==> config.mk <==
export PLATFORM = ihp-sg13g2
export DESIGN_NAME = qubit_measure_sift
export DESIGN_NICKNAME = d
export VERILOG_FILES = /design/src/rtl/qkd_pkg.sv /design/src/rtl/qkd_lfsr16.sv /design/src/rtl/qubit_measure_sift.sv
export SDC_FILE = /design/constraint.sdc
export NUM_CORES = 1
export LEC_CHECK = 0
export BUFFER_PORTS_ARGS = -buffer_cell sg13g2_buf_2
export CAP_MARGIN = 15
export CORE_UTILIZATION = 42
export CTS_CLUSTER_SIZE = 5
export DETAILED_ROUTE_END_ITERATION = 10
export SETUP_SLACK_MARGIN = 0.02
export SYNTH_ARGS = -nofsm -noshare
export SYNTH_HDL_FRONTEND = slang
export SYNTH_HIERARCHICAL = 1
export SYNTH_SLANG_ARGS = --single-unit
==> constraint.sdc <==
create_clock -name clk -period 5.6 [get_ports clk]
set_clock_uncertainty 0.1 [all_clocks]
set_input_delay 0.56 -clock clk [delete_from_list [all_inputs] [get_ports clk]]
set_output_delay 0.56 -clock clk [all_outputs]
set_load 0.1 [all_outputs]
==> src/rtl/qkd_pkg.sv <==
// Shared QKD definitions: polarization codes, sifter FSM states, and the LFSR taps and default seed.
package qkd_pkg;

  localparam int unsigned LFSR_W = 16;

  // Polarization codes {basis, value}; the encoder uses the same codes.
  localparam logic [1:0] ZERO         = 2'b00;
  localparam logic [1:0] NINETY       = 2'b01;
  localparam logic [1:0] FORTYFIVE    = 2'b10;
  localparam logic [1:0] ONETHREEFIVE = 2'b11;

  // x^16+x^14+x^13+x^11+1, right-shifting Fibonacci form: feedback = s[0]^s[2]^s[3]^s[5].
  localparam logic [LFSR_W-1:0] LFSR_TAPS         = 16'h002D;
  localparam logic [LFSR_W-1:0] LFSR_DEFAULT_SEED = 16'hACE1;

  typedef enum logic [1:0] {
    IDLE    = 2'd0,
    MEASURE = 2'd1,
    FLUSH   = 2'd2,
    DONE    = 2'd3
  } sift_state_t;

  // Measure one qubit in basis 'base'; a basis mismatch returns the random bit 'rnd'.
  function automatic logic pol_measure(input logic [1:0] code, input logic base, input logic rnd);
    logic pb;
    logic pv;
    pb = code[1];
    pv = code[0];
    case (code)
      ZERO:         begin pb = 1'b0; pv = 1'b0; end
      NINETY:       begin pb = 1'b0; pv = 1'b1; end
      FORTYFIVE:    begin pb = 1'b1; pv = 1'b0; end
      ONETHREEFIVE: begin pb = 1'b1; pv = 1'b1; end
    endcase
    return (base == pb) ? pv : rnd;
  endfunction

endpackage

==> src/rtl/qkd_lfsr16.sv <==
// 16-bit Fibonacci LFSR with advance enable and seed load; a zero seed is replaced by the default.
module qkd_lfsr16
  import qkd_pkg::*;
#(
  parameter logic [15:0] SEED = LFSR_DEFAULT_SEED
) (
  input  logic        clk,
  input  logic        rst_n,
  input  logic        i_en,
  input  logic        i_load,
  input  logic [15:0] i_seed,
  output logic [15:0] o_state
);

  localparam logic [LFSR_W-1:0] SEED_SAFE = (SEED == 16'h0000) ? LFSR_DEFAULT_SEED : SEED;

  logic [LFSR_W-1:0] r_state;
  logic              w_fb;

  assign w_fb    = ^(r_state & LFSR_TAPS);
  assign o_state = r_state;

  always_ff @(posedge clk or negedge rst_n) begin
    if (!rst_n) begin
      r_state <= SEED_SAFE;
    end else if (i_load) begin
      r_state <= (i_seed == 16'h0000) ? LFSR_DEFAULT_SEED : i_seed;
    end else if (i_en) begin
      r_state <= {w_fb, r_state[LFSR_W-1:1]};
    end
  end

endmodule

==> src/rtl/qubit_measure_sift.sv <==
// Bob-side qubit measurement and basis sifting with valid/ready streaming of sifted bits.
// Optional: define DISCARD_CNT_EN to add the discard_cnt output (count of basis-mismatch positions).
module qubit_measure_sift
  import qkd_pkg::*;
#(
  parameter int unsigned N         = 80,
  parameter logic [15:0] LFSR_SEED = 16'hACE1
) (
  input  logic                     clk,
  input  logic                     rst_n,
  input  logic                     start,
  input  logic [2*N-1:0]           qubit,
  input  logic [N-1:0]             bob_base,
  input  logic [N-1:0]             alice_base,
  output logic                     busy,
  output logic                     out_valid,
  output logic                     out_bit,
  input  logic                     out_ready,
  output logic [N-1:0]             meas_bits,
  output logic [N-1:0]             sift_key,
  output logic [$clog2(N+1)-1:0]   sift_len,
  output logic                     done
`ifdef DISCARD_CNT_EN
  ,
  output logic [$clog2(N+1)-1:0]   discard_cnt
`endif
);

  localparam int unsigned LEN_W = $clog2(N + 1);
  localparam int unsigned IDX_W = $clog2(N + 1);

  sift_state_t       r_state, w_state_nxt;
  logic [2*N-1:0]    r_q;
  logic [N-1:0]      r_bb, r_ab;
  logic [IDX_W-1:0]  r_idx;
  logic [N-1:0]      r_meas, r_key;
  logic [LEN_W-1:0]  r_len;
  logic              r_out_valid, r_out_bit, r_done, r_busy;
  logic              w_done_nxt, w_busy_nxt;
  logic              w_capture, w_hs, w_stall, w_proc, w_last, w_sift, w_meas;
  logic [1:0]        w_code;
  logic [IDX_W:0]    w_qbase;
  logic [15:0]       w_lfsr;

  assign w_capture = (r_state == IDLE) && start;
  assign w_hs      = r_out_valid && out_ready;
  assign w_stall   = r_out_valid && !out_ready;
  assign w_proc    = (r_state == MEASURE) && !w_stall;
  assign w_last    = (r_idx == IDX_W'(N - 1));
  assign w_qbase   = {r_idx, 1'b0};
  assign w_code    = r_q[w_qbase +: 2];
  assign w_sift    = (r_ab[r_idx] == r_bb[r_idx]);
  assign w_meas    = pol_measure(w_code, r_bb[r_idx], w_lfsr[0]);

  // Mismatch-outcome generator: advances only on processed positions.
  qkd_lfsr16 #(.SEED(LFSR_SEED)) u_lfsr (
    .clk     (clk),
    .rst_n   (rst_n),
    .i_en    (w_proc),
    .i_load  (1'b0),
    .i_seed  (LFSR_SEED),
    .o_state (w_lfsr)
  );

  always_ff @(posedge clk or negedge rst_n) begin
    if (!rst_n) begin
      r_state <= IDLE;
      r_done  <= 1'b0;
      r_busy  <= 1'b0;
    end else begin
      r_state <= w_state_nxt;
      r_done  <= w_done_nxt;
      r_busy  <= w_busy_nxt;
    end
  end

  always_comb begin
    w_state_nxt = r_state;
    w_done_nxt  = 1'b0;
    case (r_state)
      IDLE:    if (start) w_state_nxt = MEASURE;
      MEASURE: if (w_proc && w_last) w_state_nxt = FLUSH;
      FLUSH:   if (!r_out_valid || w_hs) w_state_nxt = DONE;
      DONE: begin
        w_state_nxt = IDLE;
        w_done_nxt  = 1'b1;
      end
      default: w_state_nxt = IDLE;
    endcase
    w_busy_nxt = (w_state_nxt != IDLE);
  end

  // Frame capture, per-position measurement/sifting and the output stream register.
  always_ff @(posedge clk or negedge rst_n) begin
    if (!rst_n) begin
      r_q         <= '0;
      r_bb        <= '0;
      r_ab        <= '0;
      r_idx       <= '0;
      r_meas      <= '0;
      r_key       <= '0;
      r_len       <= '0;
      r_out_valid <= 1'b0;
      r_out_bit   <= 1'b0;
    end else if (w_capture) begin
      r_q    <= qubit;
      r_bb   <= bob_base;
      r_ab   <= alice_base;
      r_idx  <= '0;
      r_meas <= '0;
      r_key  <= '0;
      r_len  <= '0;
    end else if (w_proc) begin
      r_meas[r_idx] <= w_meas;
      r_idx         <= r_idx + 1'b1;
      if (w_sift) begin
        r_key[r_len[IDX_W-1:0]] <= w_meas;
        r_len                   <= r_len + 1'b1;
        r_out_valid             <= 1'b1;
        r_out_bit               <= w_meas;
      end else begin
        r_out_valid <= 1'b0;
      end
    end else if (w_hs) begin
      r_out_valid <= 1'b0;
    end
  end

`ifdef DISCARD_CNT_EN
  logic [LEN_W-1:0] r_disc;

  always_ff @(posedge clk or negedge rst_n) begin
    if (!rst_n) begin
      r_disc <= '0;
    end else if (w_capture) begin
      r_disc <= '0;
    end else if (w_proc && !w_sift) begin
      r_disc <= r_disc + 1'b1;
    end
  end

  assign discard_cnt = r_disc;
`endif

  assign busy      = r_busy;
  assign out_valid = r_out_valid;
  assign out_bit   = r_out_bit;
  assign meas_bits = r_meas;
  assign sift_key  = r_key;
  assign sift_len  = r_len;
  assign done      = r_done;

endmodule

Yosys cells after proc, flatten, opt, wreduce, memory -nomap -nowiden --
Cells that the tools add are included.
Cells by class: reduce and logical (&&, ||, !) cells 25, multiplexer cells 31, $lt $le $gt $ge 4, shifts and indexed selects 1, eq/ne operators 9, add/subtract/negate cells 2, bitwise operators 1
Operator list (count):
- $mux W80 | 5
- $bwmux W80 | 2
- $shiftx A160 B9 Y2 | 1
- $mux W7 | 5
- $lt A7 B8 Y1 const B | 2
- $reduce_xor A16 Y1 | 1
- $add A7 B1 Y7 const B | 2
- $bmux W1 S7 | 2
- $demux W1 S7 | 2
- $ge A7 B1 Y1 const B | 2
- $mux W1 | 9
- $eq A2 B2 Y1 const B | 4
- $pmux W2 S4 | 1
- $reduce_bool A2 Y1 | 4
- $reduce_or A2 Y1 | 4
- $eq A7 B7 Y1 const B | 1
- $logic_and A1 B1 Y1 | 7
- $mux W2 | 3
- $eq A2 B1 Y1 const B | 2
- $logic_not A2 Y1 | 2
- $pmux W1 S2 | 2
- $reduce_and A2 Y1 | 2
- $logic_not A1 Y1 | 3
- $reduce_and A3 Y1 | 1
- 3 further kinds | 4
Word-level totals: input port bits 324, bits in registers 516, word-level logic and storage cells 86

Longest topological paths before layout --
Gate-level depths: netlist of run 1.
depth in word-level cells 10, depth in mapped cells 18

Cells and area by module --
The synthesis of run 1 kept the hierarchy.
Modules (own cells, without submodules):
- qubit_measure_sift | times used 1, seq. area each 24494.4 sq um, cells each 1964, area each 43042.7 sq um
- qkd_lfsr16 | times used 1, seq. area each 783.8 sq um, cells each 93, area each 1549.5 sq um

Worst setup path after synthesis of run 1 --
No wires, ideal clock.
path type register -> register, start register r_idx[1], end register r_key[23] (netlist: sift_key[23]), slack 3.524 ns, clock period less this slack 2.076 ns, arrival 1.859 ns, buffers on the path 6, cell stages (with the launch flop) 17, path through dfrbpq_1 buf_16 buf_16 buf_16 buf_16 mux2_1 a22oi_1 o21ai_1 o21ai_1 nand3_1 a221oi_1 xor2_1 mux2_2 buf_16 buf_16 mux2_1 and2_1
Between the ends: longest elaborated chain between the ends 10, elaborated cells between the ends (all ways) 24, those cells by class eq/ne: 5; shift: 1; mux: 11; reduce/logical: 7
Ends and longest elaborated chain:
- from (decl) | line qubit_measure_sift.sv:35 | logic [IDX_W-1:0] r_idx;
- from (signal assigned) | line qubit_measure_sift.sv:115 | r_idx <= r_idx + 1'b1;
- $shiftx A160 B9 Y2 | line qubit_measure_sift.sv:51 | assign w_code = r_q[w_qbase +: 2];
- $eq A2 B1 Y1, or another cell as far along | line qkd_pkg.sv:29 | case (code)
- $reduce_or A2 Y1 (no line)
- $pmux W1 S2 | line qkd_pkg.sv:29
- $eq A1 B1 Y1 | line qkd_pkg.sv:35 | return (base == pb) ? pv : rnd;
- $mux W1 | line qkd_pkg.sv:35
- $bwmux W80 | line qubit_measure_sift.sv:117 | r_key[r_len[IDX_W-1:0]] <= w_meas;
- $mux W80 | line qubit_measure_sift.sv:116 | if (w_sift) begin
- $mux W80 | line qubit_measure_sift.sv:113 | end else if (w_proc) begin
- $mux W80 | line qubit_measure_sift.sv:105 | end else if (w_capture) begin
- to (signal, indexed assignment) | line qubit_measure_sift.sv:117
- to (decl) | line qubit_measure_sift.sv:36 | logic [N-1:0] r_meas, r_key;
Parallel ways exist; a longest one is shown, timed or not. The select of a mux whose other input is x is not followed. A chain may end at the register's enable or synchronous reset.

Worst setup path after layout of run 1 --
start register r_idx[1], end register r_key[42] (netlist: sift_key[42])
The elaborated chain is that of the path after synthesis.

==> out/metrics.cfg, run 1 <==
[clock_network]
cts_tree=built
cts_hold_buffers=0
clock_tree.buffer_depth=3
post_cts_resized=0
clkSinkCount=516
cts_setup_buffers=0
clock_latency_ns=0.35
cts_buffers=121
root_buffer=buf_16
htree_num_levels=4
clk_pin_slew_ns=0.02

[timing]
setup_violations=0
drv_slew=0
maxSlewHeadroom_pct=57.1
tightest_slew_ns=1.07
drv_fanout=1
fmax_mhz=246
tns_ns=0
setup_ws_ns=1.54
rsz0062_at_grt=false
hold_violations=0
min_period_over_period_pct=72.5
fin_crit_ns=4.06

[run]
drv_cap=0

[placed_design]
io_buffers=494
pre_cts_ws_ns=1.57
dp.cells=2661
routabilityCongestion=0.621
dpl_cell_area_um2=48700
dpl.hpwl_um=91700

[routing]
drt-total-wl_um=115000
wl_per_cell_um=41.3
vias=18567
post-route-drc-count=0
drt-initial-drc-count=915
ant_nets=0
firstDrtPassIters=5
via_per_inst=6.65

[yosys]
yosys_warnings=4
syn_area_um2=44600
syn_inst=2055
avgSynthCellArea_um2=21.7

[floorplanning]
io_pins=495
rows=85
core_um2=105000
start_util_pct=42.6
die_h_um=361
fp.dieW_um=361
dieArea_um2=130000
nWellTaps=0

[global_route]
gr-total-overflow=0
grt_pass1_wl_um=165000
grt_use_total_pct=11.3
grt_pass1_vias=20081
antenna_found_initial=0
grt_max_degree=17

[power_and_ir_drop]
clkPwrFrac_pct=29.9
power_density_nw_per_um2=287
seqPwrFrac_pct=43.4
switchingPower_w=0.00441
internal_power_w=0.0113
p_sw_share_pct=28.1
combPwrFrac_pct=26.6
ir_drop_uv=3520
leakage_nw=3580

[cells_and_area]
final_core_util_pct=52.2
final-instance-count-excl-fill=2792
final_nets=3108
syn2layout_area_growth_pct=22.4
nFillCells=5495
drive_gt1_share_pct=22.8
final_area_um2=54600
diodes=0

[worst_setup_path]
timing.reg2reg.setup_slack_ns=1.54
path_class=flop to flop
worst_ep_required_time_ns=5.72
start_kind=flop
critPathCaptureType=flop
critPathMaxFanout=8
critical_path_arrival_ns=4.18

[min_path]
hp-class=flop to flop

[outcome]
outcome=finished, violations left
violations=fanout limit

==> layer usage <==
layer / global-route usage, % / share of wire (%) / vias to the layer above / wire (um)
Metal1: - / - / 9309 / -
Metal3: 22.5 / 55 / 346 / 63700
Metal5: 0 / 0.075 / - / 86
Metal2: 22.3 / 43 / 8900 / 49300
Metal4: 0.0774 / 2.0 / 12 / 2270
==> worst max-delay path, cell delays in order (launching register included) <==
cell      delay (ns)
dfrbpq_1        0.21
buf_1           0.19
buf_1           0.23
buf_1           0.16
buf_1           0.26
buf_1           0.23
mux4_1          0.19
mux2_1          0.13
a22oi_1         0.09
nand3_1         0.16
nor4_2          0.23
xor2_1          0.46
and2_1          0.31
buf_1           0.22
buf_1           0.16
buf_1           0.15
buf_1           0.18
nand4_1         0.16
a21oi_1         0.11
==> power by group through the flow <==
| stage | registers [W] | clock network (W) | logic, W |
|---|---|---|---|
| 4_1_cts | 0.00681 | 0.00471 | 0.00414 |
| 6_report | 0.00681 | 0.00469 | 0.00418 |
| 3_3_place_gp | 0.00682 | 0 | 0.00407 |
| 3_5_place_dp | 0.00683 | 0 | 0.00412 |
| 2_1_floorplan | 0.00702 | 0 | 0.00374 |
| 5_1_grt | 0.00689 | 0.00486 | 0.00449 |
==> area by class of cell <==
cell class,count,area [um2],area share (%)
Clock buffer,130,5880,10.8
Multi-Input combinational cell,1309,16500,30.2
Sequential cell,516,25300,46.3
Tie cell,36,261,0.479
Clock inverter,1,5.44,0.00998
Timing Repair Buffer,781,6570,12.0
Inverter,19,109,0.200
==> cells in the final DEF, fill, tap and decap left out, types with 3 or more instances in the layout <==
cell type  count
dfrbpq_1     516
buf_2        495
mux2_1       392
buf_1        286
o21ai_1      209
buf_16       129
nand2_1      124
nand3_1      115
a21oi_1      108
nand4_1       77
a22oi_1       56
nor2_1        45
and2_1        39
mux4_1        28
nor2b_1       23
a221oi_1      23
nand2b_1      20
tielo         20
inv_1         17
tiehi         16
nor3_1        10
xnor2_1       10
a21o_1         6
xor2_1         5
nor4_1         4
inv_2          3
==> flip-flops by register name (all words and copies together) (netlist names) <==
signal	cells
r_q	160
r_ab	80
sift_len	7
out_valid	1
r_state	2
u_lfsr/o_state	16
r_bb	80
sift_key	80
r_idx	7
busy	1
out_bit	1
done	1
meas_bits	80
==> path summary, 6_finish.rpt <==
path	from	cells after the start	to
max	r_idx[1]	18	sift_key[42]
min	meas_bits[49]	2	meas_bits[49]
max reg2reg	r_idx[1]	18	sift_key[42]
min reg2reg	meas_bits[49]	2	meas_bits[49]
max in group asynchronous	rst_n	7	r_ab[58]
min in group asynchronous	rst_n	1	r_idx[4]
==> metrics by stage <==
step,power [W],hold WS (ns)
floorplan,0.0108,0.197
global placement,0.0109,0.177
detailed placement,0.0110,0.181
CTS,0.0157,0.188
global route,0.0162,0.203
finish,0.0157,0.189
No activity file was read; power rests on OpenSTA's default activity.
==> run 2, diff against run 1 <==
--- a/config.mk
+++ b/config.mk
@@ -5,6 +5,7 @@
 export SDC_FILE = /design/constraint.sdc
 export NUM_CORES = 1
 export LEC_CHECK = 0
+export ABC_AREA = 1
 export BUFFER_PORTS_ARGS = -buffer_cell sg13g2_buf_2
 export CAP_MARGIN = 15
 export CORE_UTILIZATION = 42
==> constraint.sdc (replaced) <==
create_clock -name clk -period 4.1 [get_ports clk]
set_clock_uncertainty 0.1 [all_clocks]
set_input_delay 0.41 -clock clk [delete_from_list [all_inputs] [get_ports clk]]
set_output_delay 0.41 -clock clk [all_outputs]
set_load 0.1 [all_outputs]
==> run 2 against run 1 <==
Effect of this change:
- the flow still finishes with violations (fanout limit)
- routed wire length is 8.6% higher
- clock-buffer cell count stayed put
- core utilization is 0.16 points lower
- sequential share of layout area is 1.9 points lower
- hold slack worse by 0.046 ns
- area after synthesis is 4.7% higher
- global-route usage is 0.51 points higher
- clock power is 38% higher
- final cell count is 22% higher
- power is 59% higher
- register-to-register slack worse by 0.90 ns
- critical path type unchanged
- largest power group unchanged
==> out/metrics.cfg, run 2 <==
[outcome]
outcome=finished, violations left  ; unchanged
violations=fanout limit  ; unchanged

[timing]
drv_slew=0  ; unchanged
hold_violations=0  ; unchanged
rsz0062_at_grt=false  ; unchanged
min_period_over_period_pct=84.4  ; was 72.5%
setup_violations=0  ; unchanged
maxSlewHeadroom_pct=77.1  ; was 57.1%
setup_ws_ns=0.638  ; was 1.54 ns
fmax_mhz=289  ; was 246 MHz
drv_fanout=1  ; unchanged
fin_crit_ns=3.46  ; was 4.06 ns
tightest_slew_ns=0.574  ; was 1.07 ns
whs_ns=0.142  ; was 0.189 ns
tns_ns=0  ; unchanged

[worst_setup_path]
path_class=flop to flop  ; unchanged
worst_ep_required_time_ns=4.22  ; was 5.72 ns
endpoint=sift_key[66]  ; was sift_key[42]
path_common_cell=buf_1  ; unchanged
crit_family=buffers and inverters  ; unchanged
r2r_end=sift_key[66]  ; was sift_key[42]
critPathMaxFanout=8  ; unchanged
crit_buf_inv=7  ; was 9
cp-startpoint=r_idx[0]  ; was r_idx[1]
cpMaxStageDelayCell=dfrbpq_1  ; was xor2_1
reg2reg_depth=23  ; was 18
crit_chain=buf_1, nand2_2, nor2_2, buf_1, buf_1, nand2_1, o21ai_1, nor2_1, nand2_1, nand2_1, nand2_2, nor2_2, nor2_2, nor2_2, a21oi_2, buf_1, buf_1, buf_1, buf_1, nand3_1, nor2_1, nor2b_1, nor2_2  ; was buf_1, buf_1, buf_1, buf_1, buf_1, mux4_1, mux2_1, a22oi_1, nand3_1, nor4_2, xor2_1, and2_1, buf_1, buf_1, buf_1, buf_1, nand4_1, a21oi_1
timing.reg2reg.setup_slack_ns=0.64  ; was 1.54 ns
critPathCaptureType=flop  ; unchanged
critical_path_arrival_ns=3.59  ; was 4.18 ns
r2r-start=r_idx[0]  ; was r_idx[1]
slowest_delay_ns=0.32  ; was 0.46 ns
start_kind=flop  ; unchanged
path_depth=23  ; was 18

[clock_network]
post_cts_resized=0  ; unchanged
clock_latency_ns=0.35  ; about the same
cts_buffers=121  ; unchanged
cts_setup_buffers=0  ; unchanged
clkSinkCount=516  ; unchanged
cts_tree=built  ; unchanged
clock_tree.buffer_depth=3  ; unchanged
clk_pin_slew_ns=0.02  ; about the same
cts_hold_buffers=0  ; unchanged
root_buffer=buf_16  ; unchanged
htree_num_levels=4  ; unchanged

[yosys]
syn_inst=2621  ; was 2055
avgSynthCellArea_um2=17.8  ; was 21.7 um2
yosys_warnings=4  ; unchanged
syn_area_um2=46700  ; was 44600 um2

[floorplanning]
nWellTaps=0  ; unchanged
core_um2=109000  ; was 105000 um2
io_pins=495  ; unchanged
die_h_um=368  ; was 361 um
rows=87  ; was 85
dieArea_um2=136000  ; was 130000 um2
start_util_pct=42.7  ; was 42.6%
fp.dieW_um=368  ; was 361 um

[global_route]
grt_pass1_vias=22253  ; was 20.1k
grt_pass1_wl_um=181000  ; was 165000 um
grt_use_total_pct=11.8  ; was 11.3%
use_metal4_pct=0.383  ; was 0.0774%
antenna_found_initial=0  ; unchanged
gr-total-overflow=0  ; unchanged
grt_busiest_layer=Metal2  ; was Metal3
grt.metal2_usage_pct=27.7  ; was 22.3%
grt_max_degree=20  ; was 17
use_metal3_pct=19.8  ; was 22.5%

[power_and_ir_drop]
power_density_nw_per_um2=438  ; was 287 nW/um2
leakage_nw=3710  ; was 3580 nW
ir_drop_uv=18300  ; was 3520 uV
power_w=0.0249  ; was 0.0157 W

[routing]
drt-total-wl_um=125000  ; was 115000 um
ant_nets=0  ; unchanged
wl_per_cell_um=36.9  ; was 41.3 um
firstDrtPassIters=5  ; unchanged
vias=21222  ; was 18.6k
via_per_inst=6.25  ; was 6.65
drt-initial-drc-count=1153  ; was 915
post-route-drc-count=0  ; unchanged

[cells_and_area]
drive_gt1_share_pct=22.9  ; was 22.8%
mostFrequentLayoutCells=dfrbpq_1, buf_2, nor2_1  ; was dfrbpq_1, buf_2, mux2_1
diodes=0  ; unchanged
largest_register=r_q  ; unchanged
final_area_um2=56900  ; was 54600 um2
largest_register_ffs=160  ; unchanged
nFillCells=5994  ; was 5495
syn2layout_area_growth_pct=21.9  ; was 22.4%
final_common_cell=dfrbpq_1  ; unchanged
final_nets=3710  ; was 3108

[placed_design]
dpl.hpwl_um=99700  ; was 91700 um
dpl_cell_area_um2=51000  ; was 48700 um2
io_buffers=494  ; unchanged
routabilityCongestion=0.598  ; was 0.621
pre_cts_ws_ns=0.722  ; was 1.57 ns

[min_path]
hp-class=input pin to flop  ; was flop to flop

[run]
drv_cap=0  ; unchanged

==> run 2: per-stage QoR <==
stage / std cells / util, %
finish: 3394 / 52.0
global placement: 3263 / 46.6
CTS: 3394 / 52.0
global route: 3394 / 52.0
floorplan: 2653 / -
detailed placement: 3263 / 46.6
==> run 2: layer usage <==
metal   share of wire, %  wire length, um
Metal2                50            63100
Metal3                47            58400
Metal4               2.9             3690
Metal5             0.046               58
==> run 2: how the worst min path moves through the flow <==
stage               startpoint  endpoint  cells past startpoint
floorplan           r_state[0]      done                      2
global placement    r_state[0]      done                      2
detailed placement  r_state[0]      done                      2
CTS                 qubit[128]  r_q[128]                      2
global route        qubit[109]  r_q[109]                      3
finish              qubit[109]  r_q[109]                      3
==> run 2: worst min-delay path: stages <==
cell and delay [ns]:
buf_2 0.05, nor2_1 0.03, a21oi_1 0.04
==> run 2: power breakdown <==
group	internal (W)	switching, W	total (W)
registers	0.00968	0.000870	0.0105
clock network	0.00457	0.00188	0.00645
logic	0.00238	0.00556	0.00794
total	0.0166	0.00831	0.0249
==> run 2: final cells by class <==
class	instances	area, um2	share of cell area, %
flip-flops and latches	516	25300	44.4
multi-input cells	1786	18000	31.7
repair buffers	809	6780	11.9
clock buffers	130	5880	10.3
inverters	118	706	1.24
tie cells	34	247	0.434
clock inverters	1	5.44	0.00956
==> run 3, diff against run 2 <==
--- a/config.mk
+++ b/config.mk
@@ -5,12 +5,13 @@
 export SDC_FILE = /design/constraint.sdc
 export NUM_CORES = 1
 export LEC_CHECK = 0
-export ABC_AREA = 1
+export ABC_AREA = 0
 export BUFFER_PORTS_ARGS = -buffer_cell sg13g2_buf_2
 export CAP_MARGIN = 15
 export CORE_UTILIZATION = 42
 export CTS_CLUSTER_SIZE = 5
 export DETAILED_ROUTE_END_ITERATION = 10
+export PLACE_DENSITY = 0.67
 export SETUP_SLACK_MARGIN = 0.02
 export SYNTH_ARGS = -nofsm -noshare
 export SYNTH_HDL_FRONTEND = slang
==> constraint.sdc (replaced) <==
create_clock -name clk -period 3 [get_ports clk]
set_clock_uncertainty 0.1 [all_clocks]
set_input_delay 0.3 -clock clk [delete_from_list [all_inputs] [get_ports clk]]
set_output_delay 0.3 -clock clk [all_outputs]
set_load 0.1 [all_outputs]
==> run 3 against run 2 <==
Effect of this change:
- flip-flop and latch count unchanged
- final cell count is 12% lower
- critical path type unchanged
- the run still ends with fanout limit unresolved
- core utilization rose by 3.1 points
- fmax rose by 23%
- first-iteration DRC count rose by 2.3%
- critical endpoint is now sift_key[51]
- power increased by 21%
- largest power group unchanged
- critical path depth fell by 8
==> out/metrics.cfg, run 3 (synthesis results as in run 1) <==
[outcome]
outcome=finished, violations left  ; unchanged
violations=fanout limit  ; unchanged

[timing]
tns_ns=0  ; unchanged
tightest_slew_ns=0.749  ; was 0.574 ns
hold_violations=0  ; unchanged
whs_ns=0.0490  ; was 0.142 ns
drv_slew=0  ; unchanged
rsz0062_at_grt=false  ; unchanged
maxSlewHeadroom_pct=70.1  ; was 77.1%
fmax_mhz=356  ; was 289 MHz
fin_crit_ns=2.81  ; was 3.46 ns
drv_fanout=1  ; unchanged
setup_violations=0  ; unchanged
min_period_over_period_pct=93.7  ; was 84.4%

[clock_network]
clock_latency_ns=0.35  ; about the same
root_buffer=buf_16  ; unchanged
htree_num_levels=4  ; unchanged
cts_tree=built  ; unchanged
clkSinkCount=516  ; unchanged
cts_buffers=121  ; unchanged
clk_pin_slew_ns=0.02  ; about the same
clock_tree.buffer_depth=3  ; unchanged

[routing]
wl_per_cell_um=40.8  ; was 36.9 um
ant_nets=0  ; unchanged
drt-total-wl_um=122000  ; was 125000 um
firstDrtPassIters=5  ; unchanged
dr_wl_metal4_um=3400  ; was 3690 um
vias=19985  ; was 21.2k
drt-initial-drc-count=1179  ; was 1153
post-route-drc-count=0  ; unchanged
metal2Wirelength_um=52400  ; was 63100 um
via_per_inst=6.67  ; was 6.25
wl_metal3_um=66100  ; was 58400 um

[run]
drv_cap=0  ; unchanged

[floorplanning]
dieArea_um2=130000  ; was 136000 um2
rows=85  ; was 87
io_pins=495  ; unchanged
die_h_um=361  ; was 368 um
core_um2=105000  ; was 109000 um2
fp.dieW_um=361  ; was 368 um
nWellTaps=0  ; unchanged
start_util_pct=42.6  ; was 42.7%

[cells_and_area]
mostFrequentLayoutCells=buf_2, dfrbpq_1, mux2_1  ; was dfrbpq_1, buf_2, nor2_1
multi_input_area_um2=16500  ; was 18000 um2
syn2layout_area_growth_pct=29.3  ; was 21.9%
drive_gt1_share_pct=23.3  ; was 22.9%
final_nets=3312  ; was 3710
nFillCells=5271  ; was 5994
final_area_um2=57600  ; was 56900 um2
final_common_cell=buf_2  ; was dfrbpq_1
largest_register=r_q  ; unchanged
regArea_um2=25300  ; unchanged
largest_register_ffs=160  ; unchanged
diodes=0  ; unchanged

[power_and_ir_drop]
power_density_nw_per_um2=525  ; was 438 nW/um2
ir_drop_uv=17000  ; was 18300 uV
leakage_nw=3460  ; was 3710 nW
power_w=0.0302  ; was 0.0249 W

[global_route]
grt_max_degree=17  ; was 20
grt_pass1_wl_um=173000  ; was 181000 um
antenna_found_initial=0  ; unchanged
gr-total-overflow=0  ; unchanged
grt_pass1_vias=20818  ; was 22.3k
grt_use_total_pct=11.8  ; about the same

[worst_setup_path]
critical_path_arrival_ns=2.92  ; was 3.59 ns
worst_ep_required_time_ns=3.11  ; was 4.22 ns
critPathMaxFanout=8  ; unchanged
reg2reg_depth=15  ; was 23
r2r-start=r_idx[1]  ; was r_idx[0]
crit_chain=buf_8, buf_1, buf_1, mux2_1, a221oi_1, o21ai_1, nand3_1, nand3_1, a221oi_1, xor2_1, mux2_2, buf_8, buf_2, nand4_1, a21oi_1  ; was buf_1, nand2_2, nor2_2, buf_1, buf_1, nand2_1, o21ai_1, nor2_1, nand2_1, nand2_1, nand2_2, nor2_2, nor2_2, nor2_2, a21oi_2, buf_1, buf_1, buf_1, buf_1, nand3_1, nor2_1, nor2b_1, nor2_2
slowest_delay_ns=0.27  ; was 0.32 ns
timing.reg2reg.setup_slack_ns=0.19  ; was 0.64 ns
path_class=flop to flop  ; unchanged
cp-startpoint=r_idx[1]  ; was r_idx[0]
r2r_end=sift_key[51]  ; was sift_key[66]
crit_family=buffers and inverters  ; unchanged
crit_buf_inv=5  ; was 7
endpoint=sift_key[51]  ; was sift_key[66]
start_kind=flop  ; unchanged
path_depth=15  ; was 23
critPathCaptureType=flop  ; unchanged
cpMaxStageDelayCell=xor2_1  ; was dfrbpq_1

[placed_design]
io_buffers=494  ; unchanged
dpl.hpwl_um=94500  ; was 99700 um
dpl_cell_area_um2=49500  ; was 51000 um2
routabilityCongestion=0.628  ; was 0.598

[min_path]
worstHoldStart=qubit[143]  ; was qubit[109]
hp-class=input pin to flop  ; unchanged

[run 3: cell types whose count changed in the layout (fill, tap and decap cells not counted), sizes merged, moves of 85 or more]
cell / delta
nand2: -243
nor2: -400
dlygate4sd3: +136
a21oi: -85
mux2: +118
nor2b: -85
inv: -99
[run 3: how the worst min path moves through the flow]
stage	endpoint	cells past startpoint	slack, ns
final	r_q[143]	2	0.05
after global routing	r_bb[47]	2	-0.004
after CTS	r_bb[38]	2	0.00006
after detailed placement	meas_bits[23]	2	0.18
after global placement	meas_bits[63]	2	0.18
after floorplan	r_ab[70]	1	0.20
[run 3: area by class of cell]
class,count,share of cell area [%]
Sequential cell,516,43.9
Multi-Input combinational cell,1309,28.6
Timing Repair Buffer,985,16.7
Clock inverter,1,0.00944
Tie cell,36,0.453
Clock buffer,130,10.2
Inverter,19,0.189
[run 3: metal layers]
| layer | part of all wire [%] | up-vias | global-route usage [%] |
|---|---|---|---|
| Metal4 | 2.8 | 20 | 0.184 |
| Metal5 | 0.22 | - | 0.0625 |
| Metal2 | 43 | 9658 | 23.6 |
| Metal3 | 54 | 584 | 23.0 |
| Metal1 | - | 9723 | - |
[run 3: repair_timing]
action / CTS / global route
resized for setup: 0 / 6
setup endpoints to repair: 0 / 57
hold buffers: 103 / 33
endpoints found under the hold margin: 103 / 33
setup buffers: 0 / 0
[run 3: metrics by stage]
stage               setup slack (ns)  util [%]  instances
floorplan                      0.924         -       2089
global placement               0.199      47.3       2728
detailed placement             0.115      47.4       2729
CTS                           0.0893      54.6       2963
global route                  0.0243      55.1       2996
finish                         0.190      55.1       2996
[run 3: worst reg2reg max path: cells and delay by family (launching register included)]
family	cells	stage delay, ns
AOI/OAI and AO/OA	4	0.58
xor gates and xnor gates	1	0.27
buffers and inverters	5	0.71
DFF	1	0.23
muxes	2	0.46
and+or+nand+nor	3	0.32
[run 3: power by group]
part / switching, W / internal [W] / total, W
sequential: 0.000881 / 0.0119 / 0.0128
combinational: 0.00517 / 0.00353 / 0.00870
clock: 0.00251 / 0.00624 / 0.00875
total: 0.00856 / 0.0217 / 0.0302
